--- config.mk ---
export PLATFORM = ihp-sg13g2
export DESIGN_NAME = datapath_trace_buffer
export DESIGN_NICKNAME = d
export VERILOG_FILES = /design/src/rtl/datapath_trace_buffer.sv
export SDC_FILE = /design/constraint.sdc
export NUM_CORES = 1
export LEC_CHECK = 0
export BUFFER_PORTS_ARGS = -buffer_cell sg13g2_buf_2
export CORE_MARGIN = 17
export CORE_UTILIZATION = 50
export CTS_CLUSTER_SIZE = 5
export DETAILED_ROUTE_END_ITERATION = 8
export PLACE_DENSITY_LB_ADDON = 0.2
export SYNTH_ARGS = -nofsm -noshare
export SYNTH_HDL_FRONTEND = slang
export SYNTH_SLANG_ARGS = --single-unit
--- constraint.sdc ---
create_clock -name clk -period 3.55 [get_ports clk]
set_input_delay 0.355 -clock clk [delete_from_list [all_inputs] [get_ports clk]]
set_output_delay 0.355 -clock clk [all_outputs]
set_load 0.05 [all_outputs]
--- src/rtl/datapath_trace_buffer.sv ---
// datapath_trace_buffer
// Execution-trace capture unit for the datapath core. Records (pc, result)
// retire samples into a DEPTH-entry buffer. Capture starts at once or on a
// pc match. The buffer either stops when full or overwrites the oldest entry.
// Captured entries drain oldest-first through a valid/ready read port. Reads
// are accepted in every state, including while capture is still running.
//
// Ports:
//   clk, rst_n            rising-edge clock, asynchronous active-low reset
//   arm                   pulse: clear buffer, latch mode, enter ARMED
//   stop                  pulse: end capture (ARMED/CAPTURE -> DONE)
//   mode                  0 = stop when full, 1 = circular overwrite
//   trig_en, trig_pc      wait for pc_in == trig_pc before capturing
//   sample_valid          pc_in/result_in carry a retired instruction
//   pc_in, result_in      datapath sample
//   rd_valid, rd_ready    read handshake for the head (oldest) entry
//   rd_pc, rd_result      head entry contents
//   count                 occupancy, 0..DEPTH
//   overflow              sticky: an entry was overwritten in circular mode
//   state                 IDLE=0, ARMED=1, CAPTURE=2, DONE=3
module datapath_trace_buffer #(
    parameter int DATA_W = 32,
    parameter int PC_W   = 8,
    parameter int DEPTH  = 16,
    localparam int CNT_W = $clog2(DEPTH) + 1
) (
    input  logic              clk,
    input  logic              rst_n,
    input  logic              arm,
    input  logic              stop,
    input  logic              mode,
    input  logic              trig_en,
    input  logic [PC_W-1:0]   trig_pc,
    input  logic              sample_valid,
    input  logic [PC_W-1:0]   pc_in,
    input  logic [DATA_W-1:0] result_in,
    output logic              rd_valid,
    input  logic              rd_ready,
    output logic [PC_W-1:0]   rd_pc,
    output logic [DATA_W-1:0] rd_result,
    output logic [CNT_W-1:0]  count,
    output logic              overflow,
    output logic [1:0]        state
);

    localparam int PTR_W = $clog2(DEPTH);

    typedef enum logic [1:0] {
        IDLE    = 2'd0,
        ARMED   = 2'd1,
        CAPTURE = 2'd2,
        DONE    = 2'd3
    } state_t;

    state_t                 r_state;
    state_t                 w_stateNext;
    logic [PTR_W-1:0]       r_wrPtr;
    logic [PTR_W-1:0]       r_rdPtr;
    logic [CNT_W-1:0]       r_count;
    logic                   r_overflow;
    logic                   r_mode;
    logic [PC_W+DATA_W-1:0] r_mem [DEPTH];

    logic w_full;
    logic w_read;
    logic w_trigHit;
    logic w_write;
    logic w_overwrite;
    logic w_fillsUp;

    // Handshake and write qualification. arm suppresses both the read and
    // the write of its cycle. A stop-mode buffer that is full accepts no
    // further writes. A full circular buffer overwrites only when no read
    // frees a slot on the same edge.
    always_comb begin
        w_full      = (r_count == CNT_W'(DEPTH));
        w_read      = !arm && (r_count != '0) && rd_ready;
        w_trigHit   = sample_valid && (!trig_en || (pc_in == trig_pc));
        w_write     = !arm
                      && (((r_state == ARMED) && w_trigHit)
                          || ((r_state == CAPTURE) && sample_valid))
                      && (r_mode || !w_full || w_read);
        w_overwrite = w_write && w_full && !w_read;
        w_fillsUp   = w_write && !r_mode && !w_read
                      && (r_count == CNT_W'(DEPTH - 1));
    end

    // State register.
    always_ff @(posedge clk or negedge rst_n) begin
        if (!rst_n) begin
            r_state <= IDLE;
        end else begin
            r_state <= w_stateNext;
        end
    end

    // Next-state logic. The triggering sample itself is captured, so the
    // write that leaves ARMED can also be the one that fills the buffer.
    always_comb begin
        w_stateNext = r_state;
        if (arm) begin
            w_stateNext = ARMED;
        end else begin
            case (r_state)
                ARMED: begin
                    if (stop || w_fillsUp) begin
                        w_stateNext = DONE;
                    end else if (w_write) begin
                        w_stateNext = CAPTURE;
                    end
                end
                CAPTURE: begin
                    if (stop || w_fillsUp) begin
                        w_stateNext = DONE;
                    end
                end
                default: begin
                end
            endcase
        end
    end

    // Pointers, occupancy and sticky overflow. The read pointer also moves
    // on an overwrite so the head is always the oldest surviving entry.
    always_ff @(posedge clk or negedge rst_n) begin
        if (!rst_n) begin
            r_wrPtr    <= '0;
            r_rdPtr    <= '0;
            r_count    <= '0;
            r_overflow <= 1'b0;
            r_mode     <= 1'b0;
        end else if (arm) begin
            r_wrPtr    <= '0;
            r_rdPtr    <= '0;
            r_count    <= '0;
            r_overflow <= 1'b0;
            r_mode     <= mode;
        end else begin
            if (w_write) begin
                r_wrPtr <= r_wrPtr + PTR_W'(1);
            end
            if (w_read || w_overwrite) begin
                r_rdPtr <= r_rdPtr + PTR_W'(1);
            end
            if (w_write && !w_overwrite && !w_read) begin
                r_count <= r_count + CNT_W'(1);
            end else if (w_read && !w_write) begin
                r_count <= r_count - CNT_W'(1);
            end
            if (w_overwrite) begin
                r_overflow <= 1'b1;
            end
        end
    end

    // Sample storage. It has no reset; count alone decides what is valid.
    always_ff @(posedge clk) begin
        if (w_write) begin
            r_mem[r_wrPtr] <= {pc_in, result_in};
        end
    end

    // Output decode, all from registered state.
    always_comb begin
        rd_valid             = (r_count != '0);
        {rd_pc, rd_result}   = r_mem[r_rdPtr];
        count                = r_count;
        overflow             = r_overflow;
        state                = r_state;
    end

endmodule

==> results of run 1 <==
## placed cells by master (no fill, tap or decap)
cell	count
a221oi_1	18
nand2b_1	4
and2_2	1
nand3b_1	1
tiehi	640
xor2_1	1
dfrbpq_1	657
buf_8	2
nor4_1	9
and3_1	4
or3_1	4
nand2_1	16
and3_2	1
and4_1	1
inv_1	14
nand3_1	10
nor2b_1	14
a21o_1	2
and2_1	6
xnor2_1	11
nor2_1	22
nor3_1	3
o21ai_1	15
or2_1	7
or4_1	1
buf_4	9
nor2_2	1
a22oi_1	6
a21oi_1	11
mux2_1	667
mux4_1	182
nor4_2	2
buf_2	123
buf_1	247
buf_16	185
nand4_1	6
## state kept, by name, summed over array words and instances (netlist names)
signal	cells
r_rdPtr	4
r_mode	1
r_mem	640
overflow	1
state	2
count	5
r_wrPtr	4
## cells by family (layout without fill, tap and decap cells)
family | count (synthesis) | in the layout
AND/OR/NAND/NOR | 113 | 113
buffers and inverters | 250 | 580
other | 1 | 640
XOR/XNOR | 12 | 12
AO/OA/AOI/OAI | 52 | 52
flip-flops | 657 | 657
multiplexers | 849 | 849
## worst paths after layout
check	depth (start not counted)	slack, ns	to	start
setup / recovery	6	0.76	rd_result[14]	r_rdPtr[0]$_DFFE_PN0P_
hold / removal	3	0.12	r_mode$_DFFE_PN0P_	mode
setup reg to reg	9	1.16	r_mem[9][32]$_DFFE_PP_	state[0]$_DFFE_PN0P_
hold reg to reg	2	0.29	overflow$_DFFE_PN0P_	overflow$_DFFE_PN0P_
max in group asynchronous	3	2.85	r_rdPtr[0]$_DFFE_PN0P_	rst_n
min in group asynchronous	1	0.18	overflow$_DFFE_PN0P_	rst_n
## worst min-delay path: stages
cell and delay [ns]:
buf_2 0.06, nand2_1 0.04, o21ai_1 0.04
## per-stage QoR
stage | hold WS (ns) | power [W]
2_1_floorplan | 0.298 | 0.0127
3_3_place_gp | 0.273 | 0.0132
3_5_place_dp | 0.284 | 0.0132
4_1_cts | 0.0551 | 0.0237
5_1_grt | 0.0680 | 0.0242
6_report | 0.123 | 0.0236
## where the power goes
part           internal [W]  switching [W]
clock               0.00758        0.00287
sequential           0.0104       0.000107
combinational       0.00141        0.00127
total                0.0194        0.00425
## routing by layer
layer   track usage  routed length, um  vias up
Metal1            -                  -     9180
Metal2        0.226              53800     8245
Metal3        0.169              48500      154
Metal4     0.000733                993        3
Metal5            0                 28        -
## cell type report
class	count	area [um^2]
Tie cell	640	4640
Inverter	14	76.2
Fill cell	4997	42500
Timing Repair Buffer	380	3060
Clock buffer	186	8420
Sequential cell	657	32200
Multi-Input combinational cell	1026	20900
==> flow_summary.ini, run 1 <==
[finish]
finish.utilization = 0.620
drive_gt1_frac = 0.112
stdcell_area_mm2 = 0.0692
syn_to_final_growth_pct = 22.1
n_antenna_cell = 0
stdcell_count = 2903
nets = 2956

[cts]
clockBufferDepth = 4
cts_buffers = 181
cts_root_buffer = buf_16
ctsResizeCount = 0
h-tree-depth = 5
postCtsSetupBuffers = 0
clock_latency_ns = 0.41
cts_sinks = 657
cts_tree = built
postCtsHoldBufs = 0
clk_pin_slew_ns = 0.02

[floorplan]
num_rows = 88
chipWidth_um = 371
die_h_um = 371
core_area_mm2 = 0.112
die_area_mm2 = 0.137
initial_core_util = 0.507
ioPinCount = 105
tapCellCount = 0

[timing]
setup_viol = 0
drv_fanout = 1
fmax_ghz = 0.358
grt_setup_unrepaired = no
worst_pin_slew_ns = 0.681
fin_skew_ns = 0.0101
finalSetupTns_ns = 0
slew_headroom = 0.729
period_needed_ns = 2.79
fin_ws_ns = 0.759
period_share = 0.786
slew_violations = 0
hold_viol_final = 0

[routing]
routed_wl_mm = 103
vias = 17600
drt_iter0_drc = 615
drcViolationCount = 0
ant_nets = 0
dr.pass1.iters = 4
wl_per_cell_um = 35.6
via_per_inst = 6.06

[yosys]
avgSynthCellArea_um2 = 29.3
ys_warn_count = 1
synth_top_cells_by_area = dfrbpq_1 57%, mux2_1 21%, mux4_1 12%, buf_16 2.1%, buf_1 1.7%
synth_mux_area_frac = 0.336
synth_most_common_cell = mux2_1
synth.distinct_cells = 36
synth_seq_cells = 657
post-synth-top-area-fraction = 0.568
synth_compound_area_frac = 0.0104
synthSimpleGateAreaFrac = 0.0187
synth_top_area_cell = dfrbpq_1
synth_cells = 1934
yosys-top-cells-count = 667 x mux2_1, 657 x dfrbpq_1, 182 x mux4_1, 133 x buf_1, 39 x buf_8
synth_xor_area_frac = 0.00307
synth_seq_area_share = 0.568
synth_comb_area_leader = multiplexers
netlist_area_mm2 = 0.0567
synth_top_flop_cell = dfrbpq_1

[setup_path]
critical_path.top_delay_family = buffers and inverters
critPathBufInv = 4
cpPeakStageDelay_ns = 0.38
worstPathCellList = buf_2, buf_1, buf_1, mux4_1, mux4_1, buf_2
end_kind = primary output
required_ns = 3.19
cp-start-kind = flop
crit_slowest_cell = buf_1
cp_max_fo = 8
cp.arrival_ns = 2.44
path_class = reg -> out

[outcome]
outcome = complete, but fails checks
violations = max-fanout violations

[place]
place_ws_ns = 0.358
port_buffers = 104
placed_area_mm2 = 0.0608
hpwlAfterDp_mm = 74.3
place_congestion = 0.463
dp_cells = 2717

[flow_run]
max_cap_viol_count = 0

[grt]
grt_max_degree = 17
grt_pass1_wl_mm = 155
grt_util_all_layers = 0.0977
grt-ovfl-total = 0
antenna_found_initial = 0
first_global_vias = 20000

[power]
p_per_area_mw_per_mm2 = 341
p_leak_nw = 3220
ir_drop_v = 0.00448

[min_path]
hp-class = in -> reg
No activity file was read; power rests on OpenSTA's default activity.
==> inputs of run 2 (changes only) <==
Settings changed: ABC_AREA set to 1.
Clock period 3.55 ns to 2.47 ns, I/O delays scaled along.
==> run 2 against run 1 <==
Effect of this change: the flow still finishes with violations (max-fanout violations); register-to-register slack got worse by 0.79 ns; core utilization decreased by 2.2 points; combinational power increased to 2.6 times the previous value; total power up 58%; sequential share of layout area shrank 2.2 points; wire length rose by 19%; flip-flop and latch count did not move; critical endpoint is now rd_result[9]; highest routed layer is now Metal4.
==> flow_summary.ini, run 2 <==
[finish]
top_register = r_mem
drive_gt1_frac = 0.212
n_antenna_cell = 0
finish.utilization = 0.598
final_cell_mix = 920 x o21ai_1, 656 x dfrbpq_1, 640 x tiehi, 502 x nand2_2, 360 x buf_1
layout_commonest_cell = o21ai_1
largest_register_ff_count = 640
nets = 4568
syn_to_final_growth_pct = 18.5
stdcell_area_mm2 = 0.0727

[floorplan]
num_rows = 92
ioPinCount = 105
tapCellCount = 0
die_area_mm2 = 0.148
die_h_um = 384
initial_core_util = 0.504
chipWidth_um = 384
core_area_mm2 = 0.122

[yosys]
synthSimpleGateAreaFrac = 0.203
synth_comb_area_leader = simple AND/OR/NAND/NOR gates
yosys-top-cells-count = 920 x o21ai_1, 657 x dfrbpq_1, 501 x nand2_2, 216 x nor3_1, 200 x nand2_1
synth_seq_area_share = 0.525
synth_cells = 3391
synth_top_flop_cell = dfrbpq_1
avgSynthCellArea_um2 = 18.1
synth_most_common_cell = o21ai_1
synth_top_cells_by_area = dfrbpq_1 53%, o21ai_1 14%, nand2_2 8.9%, buf_16 8.1%, nor3_1 3.2%
synth_mux_area_frac = 0.000888
netlist_area_mm2 = 0.0613
post-synth-top-area-fraction = 0.525
synth_seq_cells = 657
synth_compound_area_frac = 0.147
synth.distinct_cells = 34
ys_warn_count = 1
synth_top_area_cell = dfrbpq_1
synth_xor_area_frac = 0.00213

[grt]
first_global_vias = 26300
antenna_found_initial = 1
grt-ovfl-total = 0
grt_pass1_wl_mm = 187
grt_util_all_layers = 0.107
grt_max_degree = 17

[cts]
clock_latency_ns = 0.40
clk_pin_slew_ns = 0.02
cts_tree = built
h-tree-depth = 5
cts_buffers = 181
cts_sinks = 657
cts_root_buffer = buf_16
postCtsSetupBuffers = 0
clockBufferDepth = 4

[setup_path]
required_ns = 2.22
r2r_end = r_mem[15][24]$_DFFE_PP_
cp_max_fo = 8
cp.arrival_ns = 2.05
cp-start-kind = flop
reg2regPathDepth = 12
end_kind = primary output
crit-reg2reg-launch = count[0]$_DFFE_PN0P_
r2r_setup_slack_ns = 0.37
path_class = reg -> out

[place]
placed_area_mm2 = 0.0640
port_buffers = 104
place_congestion = 0.476
hpwlAfterDp_mm = 90.3

[routing]
routed_wl_mm = 123
vias = 25900
dr.pass1.iters = 5
drt_iter0_drc = 1307
wl_per_cell_um = 27.3
via_per_inst = 5.73
ant_nets = 0
drcViolationCount = 0

[timing]
period_share = 0.930
grt_setup_unrepaired = no
fin_hold_ws_ns = 0.0621
slew_violations = 0
period_needed_ns = 2.30
worst_pin_slew_ns = 0.373
slew_headroom = 0.851
fmax_ghz = 0.435
finalSetupTns_ns = 0
fin_skew_ns = 0.0140
drv_fanout = 1
setup_viol = 0
hold_viol_final = 0

[power]
total_power_w = 0.0374
p_per_area_mw_per_mm2 = 514
p_leak_nw = 3540
ir_drop_v = 0.0143

[min_path]
hp-class = in -> reg
hold_end = r_mem[1][37]$_DFFE_PP_
hp-start = pc_in[5]
min_path_cells = 3

[flow_run]
max_cap_viol_count = 0

[outcome]
outcome = complete, but fails checks
violations = max-fanout violations
==> run 2: cell count changes in the layout (fill, tap and decap cells not counted), moves of 161 or more <==
cell / before / now
mux2_1: 667 / 3
mux4_1: 182 / 0
nand2_1: 16 / 199
nand2_2: 0 / 502
nor2_1: 22 / 183
nor3_1: 3 / 211
o21ai_1: 15 / 920
==> run 2: through the flow <==
step                      setup slack [ns]  instances
after floorplan                      0.584       4030
after global placement               0.337       4324
after detailed placement             0.337       4324
after CTS                          0.00140       4515
after global routing               0.00404       4515
final                                0.172       4515
==> run 2: power breakdown <==
group	switching (W)	internal, W
logic	0.00471	0.00216
registers	0.000270	0.0152
clock network	0.00415	0.0109
total	0.00912	0.0282
==> run 2: worst max-delay path by stage <==
stage	startpoint	end	slack, ns	cells after the start
detailed placement	pc_in[3]	r_mem[12][25]$_DFFE_PP_	0.34	16
global placement	pc_in[3]	r_mem[12][25]$_DFFE_PP_	0.34	16
finish	r_rdPtr[1]$_DFFE_PN0P_	rd_result[9]	0.17	12
CTS	r_rdPtr[1]$_DFFE_PN0P_	rd_result[26]	0.001	11
global route	r_rdPtr[1]$_DFFE_PN0P_	rd_result[30]	0.004	10
floorplan	count[0]$_DFFE_PN0P_	r_mem[7][0]$_DFFE_PP_	0.58	17
==> run 2: timing repair <==
item | in CTS | in global routing
endpoints found under the hold margin | 5 | 0
hold buffers | 5 | 0
resized for setup | 9 | 37
pin swaps | 0 | 0
cloned | 0 | 0
endpoints found under the setup margin | 23 | 40
==> run 2: final cells by class <==
cell class                      count  area (um^2)
Sequential cell                   657        32200
Fill cell                        6307        48900
Clock buffer                      186         8420
Timing Repair Buffer              597         5150
Inverter                           95          539
Tie cell                          640         4640
Multi-Input combinational cell   2340        21700
==> run 2: logic make-up after synthesis <==
| group | count (synthesis) |
|---|---|
| multiplexers | 3 |
| XOR/XNOR | 9 |
| AO/OA/AOI/OAI | 988 |
| flip-flops | 657 |
| other | 1 |
| AND/OR/NAND/NOR | 1340 |
| buffers and inverters | 393 |
==> run 2: worst max-delay path: stages, from the launching register on <==
cell	delay (ns)
dfrbpq_1	0.21
buf_2	0.16
nor2_2	0.11
buf_8	0.11
buf_1	0.19
buf_4	0.19
buf_1	0.13
nand2b_1	0.07
o21ai_1	0.05
nor3_1	0.06
nor3_1	0.12
nor2_1	0.09
buf_2	0.15
==> run 2: metal layers <==
metal	share of wire	routed length, um	global-route usage	vias up
Metal1	-	-	-	13500
Metal5	0	0	0	-
Metal3	0.45	55000	0.174	483
Metal2	0.53	64800	0.260	11900
Metal4	0.028	3470	0.00184	0
